===== src/rtl/cntb_seq_if.sv =====
// Request/result bundle for the chunked bit-run counter.
interface cntb_seq_if #(
   parameter int WIDTH = 32,
   parameter int IDXW  = $clog2(WIDTH)
);
   logic             in_valid_i;
   logic             in_ready_o;
   logic [WIDTH-1:0] word_i;
   logic [IDXW-1:0]  index_i;
   logic             dir_i;
   logic             flush_i;
   logic             out_valid_o;
   logic             out_ready_i;
   logic [IDXW-1:0]  count_o;
   logic             end_o;
   logic             busy_o;

   modport master (
      output in_valid_i, word_i, index_i, dir_i,
      output flush_i, out_ready_i,
      input  in_ready_o, out_valid_o, count_o,
      input  end_o, busy_o
   );

   modport slave (
      input  in_valid_i, word_i, index_i, dir_i,
      input  flush_i, out_ready_i,
      output in_ready_o, out_valid_o, count_o,
      output end_o, busy_o
   );
endinterface


===== src/rtl/cntb_seq.sv =====
// Multi-cycle run counter: scans CHUNK bits per cycle from a start index
// and reports how many following bits match the start bit.
module cntb_seq #(
   parameter int WIDTH = 32,
   parameter int CHUNK = 8,
   localparam int IDXW = $clog2(WIDTH)
) (
   input  logic       clk_i,
   input  logic       rst_ni,
   cntb_seq_if.slave  bus
);

   typedef enum logic [1:0] {IDLE, BUSY, DONE} state_t;

   state_t           state_q;
   logic [WIDTH-1:0] word_q;
   logic             ref_q;
   logic             dir_q;
   logic [IDXW-1:0]  pos_q;
   logic [IDXW-1:0]  rem_q;
   logic [IDXW-1:0]  acc_q;
   logic [IDXW-1:0]  count_q;
   logic             end_q;
   logic             valid_q;
   logic             ready_q;
   logic             busy_q;

   logic [IDXW-1:0]  hits;
   logic [IDXW-1:0]  bit_idx;
   logic [IDXW-1:0]  step;
   logic [IDXW-1:0]  rem_nx;
   logic [IDXW-1:0]  acc_nx;
   logic             miss;

   // Leading matches in this chunk; lanes past the word edge are masked.
   always_comb begin
      hits    = '0;
      miss    = 1'b0;
      bit_idx = '0;
      for (int i = 0; i < CHUNK; i++) begin
         bit_idx = dir_q ? pos_q + IDXW'(i + 1)
                         : pos_q - IDXW'(i + 1);
         if (!miss && (IDXW'(i) < rem_q)) begin
            if (word_q[bit_idx] == ref_q)
               hits = hits + IDXW'(1);
            else
               miss = 1'b1;
         end
      end
   end

   assign step = ({1'b0, rem_q} < (IDXW+1)'(CHUNK))
               ? rem_q : IDXW'(CHUNK);
   assign rem_nx = rem_q - step;
   assign acc_nx = acc_q + hits;

   always_ff @(posedge clk_i or negedge rst_ni) begin
      if (!rst_ni) begin
         state_q <= IDLE;
         word_q  <= '0;
         ref_q   <= 1'b0;
         dir_q   <= 1'b0;
         pos_q   <= '0;
         rem_q   <= '0;
         acc_q   <= '0;
         count_q <= '0;
         end_q   <= 1'b0;
         valid_q <= 1'b0;
         ready_q <= 1'b1;
         busy_q  <= 1'b0;
      end else if (bus.flush_i) begin
         state_q <= IDLE;
         valid_q <= 1'b0;
         ready_q <= 1'b1;
         busy_q  <= 1'b0;
      end else begin
         unique case (state_q)
            IDLE: begin
               if (bus.in_valid_i) begin
                  word_q  <= bus.word_i;
                  ref_q   <= bus.word_i[bus.index_i];
                  dir_q   <= bus.dir_i;
                  pos_q   <= bus.index_i;
                  rem_q   <= bus.dir_i
                           ? IDXW'(WIDTH - 1) - bus.index_i
                           : bus.index_i;
                  acc_q   <= '0;
                  ready_q <= 1'b0;
                  busy_q  <= 1'b1;
                  state_q <= BUSY;
               end
            end
            BUSY: begin
               acc_q <= acc_nx;
               if (miss || rem_nx == '0) begin
                  count_q <= acc_nx;
                  end_q   <= !miss;
                  valid_q <= 1'b1;
                  busy_q  <= 1'b0;
                  state_q <= DONE;
               end else begin
                  pos_q <= dir_q ? pos_q + step : pos_q - step;
                  rem_q <= rem_nx;
               end
            end
            DONE: begin
               if (bus.out_ready_i) begin
                  valid_q <= 1'b0;
                  ready_q <= 1'b1;
                  state_q <= IDLE;
               end
            end
            default: begin
               state_q <= IDLE;
               valid_q <= 1'b0;
               ready_q <= 1'b1;
               busy_q  <= 1'b0;
            end
         endcase
      end
   end

   assign bus.in_ready_o  = ready_q;
   assign bus.out_valid_o = valid_q;
   assign bus.count_o     = count_q;
   assign bus.end_o       = end_q;
   assign bus.busy_o      = busy_q;

endmodule


===== src/flat_wrapper.sv =====
// flat-port wrapper written by rule: the top's interface ports become plain ports
module cntb_seq_flat 
#(
   parameter int WIDTH = 32,
   parameter int CHUNK = 8,
   localparam int IDXW = $clog2(WIDTH)
)
  (clk_i, rst_ni, bus_in_valid_i, bus_word_i, bus_index_i, bus_dir_i, bus_flush_i, bus_out_ready_i, bus_in_ready_o, bus_out_valid_o, bus_count_o, bus_end_o, bus_busy_o);
  cntb_seq_if #(.WIDTH(WIDTH)) bus_i ();
  input  logic clk_i;
  input  logic rst_ni;
  input wire logic [$bits(bus_i.in_valid_i)-1:0] bus_in_valid_i;
  input wire logic [$bits(bus_i.word_i)-1:0] bus_word_i;
  input wire logic [$bits(bus_i.index_i)-1:0] bus_index_i;
  input wire logic [$bits(bus_i.dir_i)-1:0] bus_dir_i;
  input wire logic [$bits(bus_i.flush_i)-1:0] bus_flush_i;
  input wire logic [$bits(bus_i.out_ready_i)-1:0] bus_out_ready_i;
  output wire logic [$bits(bus_i.in_ready_o)-1:0] bus_in_ready_o;
  output wire logic [$bits(bus_i.out_valid_o)-1:0] bus_out_valid_o;
  output wire logic [$bits(bus_i.count_o)-1:0] bus_count_o;
  output wire logic [$bits(bus_i.end_o)-1:0] bus_end_o;
  output wire logic [$bits(bus_i.busy_o)-1:0] bus_busy_o;
  assign bus_i.in_valid_i = bus_in_valid_i;
  assign bus_i.word_i = bus_word_i;
  assign bus_i.index_i = bus_index_i;
  assign bus_i.dir_i = bus_dir_i;
  assign bus_i.flush_i = bus_flush_i;
  assign bus_i.out_ready_i = bus_out_ready_i;
  assign bus_in_ready_o = bus_i.in_ready_o;
  assign bus_out_valid_o = bus_i.out_valid_o;
  assign bus_count_o = bus_i.count_o;
  assign bus_end_o = bus_i.end_o;
  assign bus_busy_o = bus_i.busy_o;
  cntb_seq #(.WIDTH(WIDTH), .CHUNK(CHUNK)) u_core (.clk_i(clk_i), .rst_ni(rst_ni), .bus(bus_i));
endmodule

===== config.mk =====
export PLATFORM = ihp-sg13g2
export DESIGN_NAME = cntb_seq_flat
export DESIGN_NICKNAME = d
export VERILOG_FILES = /design/src/rtl/cntb_seq_if.sv /design/src/rtl/cntb_seq.sv /design/src/flat_wrapper.sv
export SDC_FILE = /design/constraint.sdc
export NUM_CORES = 1
export LEC_CHECK = 0
export BUFFER_PORTS_ARGS = -buffer_cell sg13g2_buf_2
export CAP_MARGIN = 10
export CORE_MARGIN = 22
export CORE_UTILIZATION = 62
export CTS_BUF_LIST = sg13g2_buf_8
export DETAILED_ROUTE_END_ITERATION = 10
export PLACE_DENSITY = 0.9
export REMOVE_ABC_BUFFERS = 1
export SYNTH_ARGS = -nofsm -noshare
export SYNTH_HDL_FRONTEND = slang
export SYNTH_SLANG_ARGS = --single-unit

===== constraint.sdc =====
create_clock -name clk_i -period 8.2 [get_ports clk_i]
set_clock_uncertainty 0.15 [all_clocks]
set_input_delay 0.82 -clock clk_i [delete_from_list [all_inputs] [get_ports clk_i]]
set_output_delay 0.82 -clock clk_i [all_outputs]
set_load 0.02 [all_outputs]

==> parameters.txt, run 1 <==
Parameter                              Value

Status
  Result of the run ... complete, but fails checks
  Failing checks ... fanout limit

Critical path
  Maximum fanout along the worst path ... 8
  Data required time of the worst path ... 8130 ps
  Number of buffer and inverter stages on the critical path ... 6
  Capture point of the worst reg-to-reg path ... u_core.bus.count_o[4]
  Worst setup path category ... reg2reg
  Crit-path max cell delay ... 310 ps
  Slowest library cell on the worst path ... sg13g2_a221oi_1
  R2r worst-path depth ... 19
  Critical path's most frequent cell ... sg13g2_buf_1
  Endpoint type of the worst setup path ... register
  Slack of the worst reg-to-reg path ... 4030 ps
  Critical-path cell list ... buf_1 -> buf_1 -> buf_1 -> buf_1 -> buf_1 -> mux2_1 -> mux4_1 -> or2_1 -> and3_1 -> a22oi_1 -> buf_1 -> a21o_1 -> nand3_1 -> a221oi_1 -> nand3b_1 -> nand3_1 -> a221oi_1 -> nand3_1 -> nand4_1
  Logic depth of the worst path, buffers included ... 19
  Crit path DAT ... 4100 ps
  Top cell family by delay on the critical path ... buffers and inverters
  Worst reg2reg startpoint ... u_core.pos_q[0]
  Sort of element at the start of the critical path ... register

Floorplanning
  Horizontal die dimension ... 182.7 um
  Row count ... 36
  Number of tap cells inserted ... 0
  Vertical die dimension ... 182.7 um
  Initial Utilization ... 63.38%
  Die area ... 33370 um2
  Io pins ... 52
  Core footprint ... 18810 um2

Synth
  Share of synthesized area spent on multiplexers ... 25.27%
  Ys Warns ... 1
  Most area-hungry cell type in the Yosys netlist ... sg13g2_dfrbpq_1
  Synth cell types ... 34
  Synthesis-stage register bit count ... 60
  Register area share after synthesis ... 24.66%
  Post-Syn Area ... 11920 um2
  Share of the synthesized netlist area taken by xor and xnor gates ... 3.531%
  Basic-gate share of the synthesized area counting and, or, nand and nor cells ... 22.05%
  Share of the synthesized area in compound gates (AO/OA/AOI/OAI) ... 16.06%
  Top cells by instance count after synthesis ... sg13g2_mux2_1, sg13g2_o21ai_1, sg13g2_a21oi_1, sg13g2_dfrbpq_1, sg13g2_nor2_1
  Ranking of synthesized cells by area ... sg13g2_dfrbpq_1, sg13g2_mux4_1, sg13g2_mux2_1
  Share of the synthesized area in the top cell type ... 24.66%
  Main combinational cell family by area after synthesis ... multiplexers
  Instance count of the mapped netlist ... 802
  Cell with the most instances after synthesis ... sg13g2_mux2_1
  Main flop type after synthesis ... sg13g2_dfrbpq_1
  Per-instance average area after synthesis ... 14.87 um2

Routing
  Antenna-violating nets left ... 0
  Per-cell routed wire length ... 34.36 um
  Overall via count from detail_route ... 7157
  Routed length on Metal2 ... 13740 um
  DRT iter0 DRCs ... 771
  Metal3 wirelength from detailed routing ... 12120 um
  Remaining routing DRC violations ... 0
  Topmost layer with routed signal wires ... Metal5
  Final Routed Wirelength ... 29930 um
  Number of detailed-routing iterations run before antenna repair ... 5
  Routed length on Metal4 ... 3833 um
  Via density ... 8.217

Job
  Total of max-cap violations ... 0

Global routing
  Maximum number of pins on one net before global-route repair ... 17
  Vias in the first global route ... 6627
  Global-route wire length before repair ... 46300 um
  Congestion Overflow GR ... 0
  Global routing usage summed across all routing layers ... 12.05%
  Antenna violations before repair ... 0

Layout
  Ratio of cells with drive above 1 in the final layout ... 8.496%
  Synthesis-to-finish area growth ... 5.204%
  Final layout net count ... 912
  Number of diodes added for antenna fixing ... 0
  Fill count ... 841
  Core utilization of the finished layout ... 66.68%
  Fin area ... 12540 um2

Timing
  Worst Slack Setup Final ... 4027 ps
  Hold Fails Final Rpt ... 0
  Unrepaired setup endpoints after global routing ... false
  Maximum clock rate ... 239.7 MHz
  Number of pins exceeding their max-slew limit in the final report ... 0
  Final setup viols ... 0
  Setup Total Neg Slack ... 0 ps
  Post-layout min period ... 4173 ps
  Period utilisation layout ... 50.89%
  Slew HR ... 79.91%
  Number of max-fanout violations in the final report ... 1
  Transition time of the tightest slew-check pin ... 503.7 ps

Worst hold path
  Cell depth of the worst min-delay path ... 2
  Critical hold path startpoint ... u_core.bus.in_ready_o
  Worst hold endpoint ... u_core.bus.in_ready_o
  Worst min path class ... reg2reg

Clock network
  TritonCTS sink count ... 60
  Number of levels in the clock H-tree ... 4
  Post-CTS setup-driven buffer insertion count ... 0
  CTS tree ... done
  Number of buffers inserted during clock tree synthesis ... 17
  Cts-stage hold buffer count ... 0
  Max Root-Sink Buffers ... 2
  Skew-Pair Late Insertion Delay ... 240 ps
  Clock transition at the registers of the reported paths ... 30 ps
  Number of resized instances in the post-cts repair step ... 0
  Root cell of the clock tree ... sg13g2_buf_8

Placed design
  Place WS ... 4227 ps
  Placer's final routability congestion estimate ... 0.5479
  Cell area after placement ... 12120 um2
  HPWL after DPL ... 23250 um
  Port Buf Inserts ... 51

Pwr
  Power density over the cells ... 146.5 nW/um2
  Peak ir drop on the vdd network ... 1.978 mV
  Static power due to leakage ... 485.0 nW
[worst max-delay path by stage]
stage	start	end	slack, ps
5_1_grt	u_core.pos_q[0]	u_core.pos_q[3]	3820
3_3_place_gp	u_core.pos_q[0]	u_core.rem_q[3]	4440
4_1_cts	u_core.pos_q[0]	u_core.rem_q[3]	4210
3_5_place_dp	u_core.pos_q[0]	u_core.rem_q[3]	4230
2_1_floorplan	u_core.pos_q[0]	u_core.rem_q[4]	4190
6_report	u_core.pos_q[0]	u_core.bus.count_o[4]	4030
[worst reg2reg max path, stage delays in order (launching register included)]
cell             delay, ps
sg13g2_dfrbpq_1        250
sg13g2_buf_1           200
sg13g2_buf_1           230
sg13g2_buf_1           210
sg13g2_buf_1           210
sg13g2_buf_1           240
sg13g2_mux2_1          270
sg13g2_mux4_1          200
sg13g2_or2_1           110
sg13g2_and3_1          120
sg13g2_a22oi_1         170
sg13g2_buf_1           200
sg13g2_a21o_1          150
sg13g2_nand3_1          90
sg13g2_a221oi_1        310
sg13g2_nand3b_1        300
sg13g2_nand3_1         100
sg13g2_a221oi_1        210
sg13g2_nand3_1         130
sg13g2_nand4_1         180
[cell type report]
type | instances | area (um2) | area share, %
multi-input cells | 632 | 7978 | 63.61
flip-flops and latches | 60 | 2939 | 23.43
repair buffers | 137 | 1087 | 8.665
clock buffers | 17 | 401.0 | 3.197
inverters | 21 | 116.1 | 0.9258
clock inverters | 4 | 21.77 | 0.1736
[registers in the layout, summed over array words and instances (netlist names)]
signal	flops
u_core.acc_q	5
u_core.ref_q	1
u_core.pos_q	5
u_core.rem_q	5
u_core.bus.in_ready_o	1
u_core.bus.out_valid_o	1
u_core.dir_q	1
u_core.bus.busy_o	1
u_core.bus.count_o	5
u_core.state_q	2
u_core.bus.end_o	1
u_core.word_q	32
[cells in the final DEF (no fill, tap or decap), types with 2 or more instances in the layout]
cell type	count
sg13g2_buf_2	51
sg13g2_nand4_1	15
sg13g2_xor2_1	5
sg13g2_dfrbpq_1	60
sg13g2_buf_8	17
sg13g2_or3_1	3
sg13g2_and4_1	4
sg13g2_mux2_1	82
sg13g2_a21oi_2	2
sg13g2_nand3b_1	11
sg13g2_o21ai_1	72
sg13g2_a21o_1	16
sg13g2_nand3_1	42
sg13g2_buf_1	86
sg13g2_a22oi_1	34
sg13g2_and2_1	35
sg13g2_and3_1	6
sg13g2_nor4_1	5
sg13g2_mux4_1	40
sg13g2_nor2b_1	19
sg13g2_nor3_1	18
sg13g2_nand2b_1	19
sg13g2_xnor2_1	24
sg13g2_nor2_1	56
sg13g2_inv_1	24
sg13g2_a21oi_1	60
sg13g2_nand2_1	33
sg13g2_nor3_2	2
sg13g2_or4_1	4
sg13g2_or2_1	16
sg13g2_a221oi_1	8
[cells by family (layout without fill, tap and decap cells)]
logic type | after synthesis | after routing
compound gates | 192 | 192
xor+xnor | 29 | 29
buf+inv | 110 | 179
flops | 60 | 60
mux | 122 | 122
simple gates | 289 | 289
[through the flow]
| stage | total power [mW] | hold slack (ps) | instances |
|---|---|---|---|
| 6_report | 1.837 | 153.9 | 871 |
| 3_5_place_dp | 1.547 | 143.6 | 850 |
| 5_1_grt | 1.925 | 172.4 | 871 |
| 2_1_floorplan | 1.288 | 132.6 | 713 |
| 4_1_cts | 1.800 | 154.4 | 871 |
| 3_3_place_gp | 1.494 | 139.6 | 850 |
[power by group]
| part | total (mW) | switching, mW | internal, mW |
|---|---|---|---|
| clock | 0.244 | 0.0916 | 0.152 |
| combinational | 1.05 | 0.584 | 0.465 |
| sequential | 0.544 | 0.0617 | 0.482 |
[per-layer routing]
layer,vias to the layer above,global-route usage (%)
Metal1,3136,-
Metal2,3327,31.12
Metal3,659,17.18
Metal4,35,1.638
Metal5,-,0.1054
(Power assumes the default switching activity.)
==> run 2, diff against run 1 <==
Settings changed: CORE_UTILIZATION 62 to 58, PLACE_DENSITY 0.9 to 0.88.
Clock period 8.2 ns to 3.35 ns, I/O delays scaled along.
==> parameters.txt, run 2 (synthesis gave the netlist of run 1 again) <==
Parameter                              Value

Timing
  Transition time of the tightest slew-check pin ... 476.0 ps (was 503.7 ps)
  Worst Hold Margin ... 114.7 ps (was 153.9 ps)
  Maximum clock rate ... 306.0 MHz (was 239.7 MHz)
  Period utilisation layout ... 97.55% (was 50.89%)
  Number of max-fanout violations in the final report ... 1 (unchanged)
  Number of pins exceeding their max-slew limit in the final report ... 0 (unchanged)
  Worst Slack Setup Final ... 82.20 ps (was 4027 ps)
  Hold Fails Final Rpt ... 0 (unchanged)
  Final setup viols ... 0 (unchanged)
  Slew HR ... 81.01% (was 79.91%)
  Post-layout min period ... 3268 ps (was 4173 ps)

Clock network
  Max Root-Sink Buffers ... 2 (unchanged)
  Number of levels in the clock H-tree ... 4 (unchanged)
  TritonCTS sink count ... 60 (unchanged)
  CTS tree ... done (unchanged)
  Skew-Pair Late Insertion Delay ... 230 ps (was 240 ps)
  Clock transition at the registers of the reported paths ... 30 ps (about the same)
  Number of buffers inserted during clock tree synthesis ... 17 (unchanged)
  Root cell of the clock tree ... sg13g2_buf_8 (unchanged)

Global routing
  Antenna violations before repair ... 0 (unchanged)
  Maximum number of pins on one net before global-route repair ... 17 (unchanged)
  Global-route wire length before repair ... 44280 um (was 46300 um)
  Vias in the first global route ... 6469 (was 6627)
  Global routing usage summed across all routing layers ... 10.77% (was 12.05%)
  Congestion Overflow GR ... 0 (unchanged)

Placed design
  Port Buf Inserts ... 51 (unchanged)
  HPWL after DPL ... 22990 um (was 23250 um)
  Placer's final routability congestion estimate ... 0.5607 (was 0.5479)
  Place WS ... 65.50 ps (was 4227 ps)

Layout
  Fill count ... 935 (was 841)
  Area occupied by registers ... 2939 um2 (unchanged)
  Combined area of the multi-input logic cells ... 7978 um2 (unchanged)
  Commonest cells after routing, fill and taps aside ... sg13g2_buf_1, sg13g2_mux2_1, sg13g2_o21ai_1, sg13g2_buf_2 (was sg13g2_buf_1, sg13g2_mux2_1, sg13g2_o21ai_1, sg13g2_a21oi_1, sg13g2_dfrbpq_1)
  Final layout net count ... 952 (was 912)
  Leading cell type in the layout, fill and taps excluded ... sg13g2_buf_1 (unchanged)
  Largest register by flop count ... u_core.word_q (unchanged)
  Number of flip-flops under the largest register name ... 32 (unchanged)
  Ratio of cells with drive above 1 in the final layout ... 10.65% (was 8.496%)
  Synthesis-to-finish area growth ... 8.157% (was 5.204%)
  Number of diodes added for antenna fixing ... 0 (unchanged)

Critical path
  Sort of element at the start of the critical path ... register (unchanged)
  Maximum fanout along the worst path ... 8 (unchanged)
  Endpoint type of the worst setup path ... register (unchanged)
  Crit path DAT ... 3210 ps (was 4100 ps)
  Data required time of the worst path ... 3290 ps (was 8130 ps)
  Worst setup path category ... reg2reg (unchanged)

Routing
  Overall via count from detail_route ... 7062 (was 7157)
  Remaining routing DRC violations ... 0 (unchanged)
  Number of detailed-routing iterations run before antenna repair ... 5 (unchanged)
  Per-cell routed wire length ... 32.29 um (was 34.36 um)
  Via density ... 7.752 (was 8.217)
  DRT iter0 DRCs ... 801 (was 771)
  Final Routed Wirelength ... 29410 um (was 29930 um)
  Antenna-violating nets left ... 0 (unchanged)

Floorplanning
  Initial Utilization ... 59.60% (was 63.38%)
  Io pins ... 52 (unchanged)
  Horizontal die dimension ... 187.4 um (was 182.7 um)
  Number of tap cells inserted ... 0 (unchanged)
  Core footprint ... 20010 um2 (was 18810 um2)
  Row count ... 37 (was 36)
  Die area ... 35110 um2 (was 33370 um2)
  Vertical die dimension ... 187.4 um (was 182.7 um)

Worst hold path
  Worst min path class ... in2reg (was reg2reg)

Pwr
  Peak ir drop on the vdd network ... 12.22 mV (was 1.978 mV)
  Static power due to leakage ... 539.1 nW (was 485.0 nW)
  Power density over the cells ... 354.9 nW/um2 (was 146.5 nW/um2)

Job
  Total of max-cap violations ... 0 (unchanged)

Status
  Result of the run ... complete, but fails checks (unchanged)
  Failing checks ... fanout limit (unchanged)
==> run 2: cell types whose count changed in the layout (fill, tap and decap cells not counted) <==
cell,delta
sg13g2_buf_4,+1
sg13g2_buf_1,+17
sg13g2_buf_8,+1
sg13g2_buf_2,+21
==> run 2: final cells by class <==
cell class,count,share of cell area [%]
clock buffer,17,3.110
clock inverter,4,0.1688
inverter,21,0.9005
multi-input combinational,632,61.87
sequential,60,22.79
timing repair buffer,177,11.16
==> run 2: what timing repair did <==
item / CTS / global route
setup buffers: 0 / 18
hold buffers: 0 / 0
resized for setup: 0 / 4
endpoints found under the setup margin: 0 / 16
==> run 2: metrics by stage <==
step           cell area, um2  total power, mW  util, %  setup TNS [ps]  std cells
2_1_floorplan           11030            3.152        -          -10410        713
3_3_place_gp            12300            3.731    61.49               0        872
3_5_place_dp            12300            3.794    61.49               0        872
4_1_cts                 12720            4.399    63.60               0        893
5_1_grt                 12890            4.799    64.46          -118.3        911
6_report                12890            4.577    64.46               0        911
==> run 2: critical path, cell delays in order (launching register included) <==
cell and delay [ps]:
sg13g2_dfrbpq_1 240, sg13g2_buf_1 150, sg13g2_buf_2 140, sg13g2_buf_2 160, sg13g2_buf_1 200, sg13g2_mux4_1 350, sg13g2_nand2_1 100, sg13g2_a22oi_1 80
sg13g2_a21oi_1 90, sg13g2_a22oi_1 100, sg13g2_buf_2 120, sg13g2_nand3b_1 50, sg13g2_or4_1 100, sg13g2_nand2_1 140, sg13g2_a221oi_1 250, sg13g2_nand3_1 220
sg13g2_o21ai_1 170, sg13g2_buf_2 160, sg13g2_nand2_1 60, sg13g2_a22oi_1 90
==> run 2: layer usage <==
metal | share of wire [%] | track usage (%) | routed length [um] | up-vias
Metal2 | 47 | 27.49 | 13780 | 3310
Metal5 | 0.36 | 0 | 107 | -
Metal4 | 10 | 0.6674 | 2978 | 18
Metal3 | 43 | 16.28 | 12550 | 518
Metal1 | - | - | - | 3216
==> run 2: report_power, final <==
part	internal, mW	switching [mW]
clock	0.372	0.225
combinational	1.23	1.41
sequential	1.18	0.161
total	2.78	1.79
==> run 2: worst paths after layout <==
kind	from	endpoint	slack [ps]	depth (start not counted)
min	bus_flush_i	u_core.bus.out_valid_o	110	2
max reg2reg	u_core.pos_q[1]	u_core.pos_q[4]	80	19
min reg2reg	u_core.bus.in_ready_o	u_core.bus.in_ready_o	150	2
min in group asynchronous	rst_ni	u_core.word_q[29]	150	1
max in group asynchronous	rst_ni	u_core.pos_q[0]	2050	4
max	u_core.pos_q[1]	u_core.pos_q[4]	80	19
==> run 3, diff against run 2 <==
Settings changed: PLACE_DENSITY 0.88 to not set, PLACE_DENSITY_LB_ADDON set to 0.12.
==> parameters.txt, run 3 (synthesis gave the netlist of run 1 again) <==
Parameter                              Value

Timing
  Number of max-fanout violations in the final report ... 1 (unchanged)
  Maximum clock rate ... 315.9 MHz (was 306.0 MHz)
  Period utilisation layout ... 94.51% (was 97.55%)
  Number of pins exceeding their max-slew limit in the final report ... 0 (unchanged)
  Unrepaired setup endpoints after global routing ... false
  Hold Fails Final Rpt ... 0 (unchanged)
  Slew HR ... 82.40% (was 81.01%)
  Post-layout min period ... 3166 ps (was 3268 ps)
  Worst Slack Setup Final ... 184.0 ps (was 82.20 ps)
  Final setup viols ... 0 (unchanged)
  Transition time of the tightest slew-check pin ... 441.4 ps (was 476.0 ps)
  Setup Total Neg Slack ... 0 ps (unchanged)

Worst hold path
  Cell depth of the worst min-delay path ... 2 (unchanged)
  Worst min path class ... in2reg (unchanged)
  Critical hold path startpoint ... bus_flush_i (unchanged)
  Worst hold endpoint ... u_core.state_q[1] (was u_core.bus.out_valid_o)

Layout
  Synthesis-to-finish area growth ... 7.640% (was 8.157%)
  Number of diodes added for antenna fixing ... 0 (unchanged)
  Final layout net count ... 945 (was 952)
  Area occupied by registers ... 2939 um2 (unchanged)
  Leading cell type in the layout, fill and taps excluded ... sg13g2_buf_1 (unchanged)
  Count of non-filler cells in the finished layout ... 904 (was 911)
  Commonest cells after routing, fill and taps aside ... sg13g2_buf_1, sg13g2_mux2_1, sg13g2_o21ai_1, sg13g2_buf_2 (unchanged)
  Number of flip-flops under the largest register name ... 32 (unchanged)
  Combined area of the multi-input logic cells ... 7989 um2 (was 7978 um2)
  Largest register by flop count ... u_core.word_q (unchanged)
  Core utilization of the finished layout ... 64.15% (was 64.46%)
  Fill count ... 1045 (was 935)
  Ratio of cells with drive above 1 in the final layout ... 10.07% (was 10.65%)

Clock network
  Number of levels in the clock H-tree ... 4 (unchanged)
  TritonCTS sink count ... 60 (unchanged)
  Clock transition at the registers of the reported paths ... 30 ps (about the same)
  Root cell of the clock tree ... sg13g2_buf_8 (unchanged)
  Skew-Pair Late Insertion Delay ... 230 ps (about the same)
  Number of buffers inserted during clock tree synthesis ... 17 (unchanged)
  Max Root-Sink Buffers ... 2 (unchanged)
  Cts-stage hold buffer count ... 0 (unchanged)
  CTS tree ... done (unchanged)

Placed design
  HPWL after DPL ... 23610 um (was 22990 um)
  Port Buf Inserts ... 51 (unchanged)
  Place WS ... 67.97 ps (was 65.50 ps)
  Placer's final routability congestion estimate ... 0.5515 (was 0.5607)
  Cell count after placement ... 876 (was 872)

Floorplanning
  Io pins ... 52 (unchanged)
  Row count ... 37 (unchanged)
  Die area ... 35110 um2 (unchanged)
  Core footprint ... 20010 um2 (unchanged)
  Initial Utilization ... 59.60% (unchanged)
  Vertical die dimension ... 187.4 um (unchanged)
  Number of tap cells inserted ... 0 (unchanged)
  Horizontal die dimension ... 187.4 um (unchanged)

Routing
  Antenna-violating nets left ... 0 (unchanged)
  Remaining routing DRC violations ... 0 (unchanged)
  Per-cell routed wire length ... 31.96 um (was 32.29 um)
  Number of detailed-routing iterations run before antenna repair ... 4 (was 5)
  Via density ... 7.314 (was 7.752)
  Final Routed Wirelength ... 28890 um (was 29410 um)
  DRT iter0 DRCs ... 519 (was 801)
  Overall via count from detail_route ... 6612 (was 7062)

Pwr
  Peak ir drop on the vdd network ... 9.995 mV (was 12.22 mV)
  Power density over the cells ... 354.7 nW/um2 (was 354.9 nW/um2)
  Static power due to leakage ... 518.2 nW (was 539.1 nW)

Critical path
  Sort of element at the start of the critical path ... register (unchanged)
  Slack of the worst reg-to-reg path ... 180 ps (was 80 ps)
  Crit path DAT ... 3110 ps (was 3210 ps)
  Worst reg2reg startpoint ... u_core.pos_q[1] (unchanged)
  R2r worst-path depth ... 18 (was 19)
  Critical-path cell list ... buf_1 -> buf_2 -> nor2b_1 -> a22oi_1 -> a221oi_1 -> nor4_1 -> a22oi_1 -> nand3b_1 -> or4_1 -> nand2_1 -> a221oi_1 -> buf_2 -> buf_1 -> and2_1 -> a221oi_1 -> buf_2 -> or2_1 -> nand4_1 (was buf_1 -> buf_2 -> buf_2 -> buf_1 -> mux4_1 -> nand2_1 -> a22oi_1 -> a21oi_1 -> a22oi_1 -> buf_2 -> nand3b_1 -> or4_1 -> nand2_1 -> a221oi_1 -> nand3_1 -> o21ai_1 -> buf_2 -> nand2_1 -> a22oi_1)
  Crit-path max cell delay ... 280 ps (was 350 ps)
  Slowest library cell on the worst path ... sg13g2_dfrbpq_1 (was sg13g2_mux4_1)
  Data required time of the worst path ... 3290 ps (about the same)
  Maximum fanout along the worst path ... 8 (unchanged)
  Endpoint type of the worst setup path ... register (unchanged)
  Worst setup path category ... reg2reg (unchanged)
  Capture point of the worst reg-to-reg path ... u_core.bus.count_o[4] (was u_core.pos_q[4])

Global routing
  Vias in the first global route ... 6680 (was 6469)
  Global routing usage summed across all routing layers ... 10.89% (was 10.77%)
  Congestion Overflow GR ... 0 (unchanged)
  Global-route wire length before repair ... 45010 um (was 44280 um)
  Antenna violations before repair ... 0 (unchanged)
  Maximum number of pins on one net before global-route repair ... 17 (unchanged)

Status
  Result of the run ... complete, but fails checks (unchanged)
  Failing checks ... fanout limit (unchanged)

Job
  Total of max-cap violations ... 0 (unchanged)
==> run 3: metal layers <==
layer	vias up	routed length [um]	track usage [%]
Metal2	3116	13290	25.41
Metal4	9	1659	0.3904
Metal3	281	13890	18.54
Metal1	3206	-	-
Metal5	-	48	0
==> run 3: per-stage QoR <==
| step | power (mW) | instance area [um2] | hold slack, ps |
|---|---|---|---|
| floorplan | 3.152 | 11030 | 132.6 |
| global placement | 3.788 | 12330 | 143.9 |
| detailed placement | 3.841 | 12330 | 147.0 |
| CTS | 4.446 | 12760 | 101.0 |
| global route | 4.795 | 12830 | 103.7 |
| finish | 4.552 | 12830 | 118.3 |
==> run 3: layout make-up <==
cell class | instances | area share [%]
multi-input cells | 632 | 62.25
clock inverters | 4 | 0.1697
clock buffers | 17 | 3.125
flip-flops and latches | 60 | 22.90
repair buffers | 170 | 10.65
inverters | 21 | 0.9048
==> run 3: worst max-delay path: cells and delay by family, from the launching register on <==
| kind | cells | cell delay (ps) |
|---|---|---|
| AND/OR/NAND/NOR | 8 | 990 |
| flip-flops | 1 | 280 |
| AO/OA/AOI/OAI | 5 | 870 |
| buffers and inverters | 5 | 750 |
==> run 3: how the worst max path moves through the flow <==
stage	slack [ps]	to	cells past startpoint	startpoint
3_5_place_dp	70	u_core.acc_q[4]	14	u_core.pos_q[1]
4_1_cts	60	u_core.bus.count_o[4]	14	u_core.pos_q[1]
3_3_place_gp	220	u_core.bus.count_o[4]	16	u_core.pos_q[1]
5_1_grt	20	u_core.pos_q[3]	18	u_core.pos_q[1]
6_report	180	u_core.bus.count_o[4]	18	u_core.pos_q[1]
2_1_floorplan	-660	u_core.rem_q[4]	13	u_core.pos_q[0]
==> run 3: timing repair <==
action                                  CTS  global route
setup buffers                             0             7
gates resized for setup                   0             3
endpoints found under the setup margin    0            19
endpoints found under the hold margin     0             0
==> run 3: power by group <==
group | switching (mW) | total [mW] | internal [mW]
clock | 0.221 | 0.593 | 0.372
combinational | 1.41 | 2.62 | 1.21
sequential | 0.154 | 1.34 | 1.18
total | 1.79 | 4.55 | 2.76
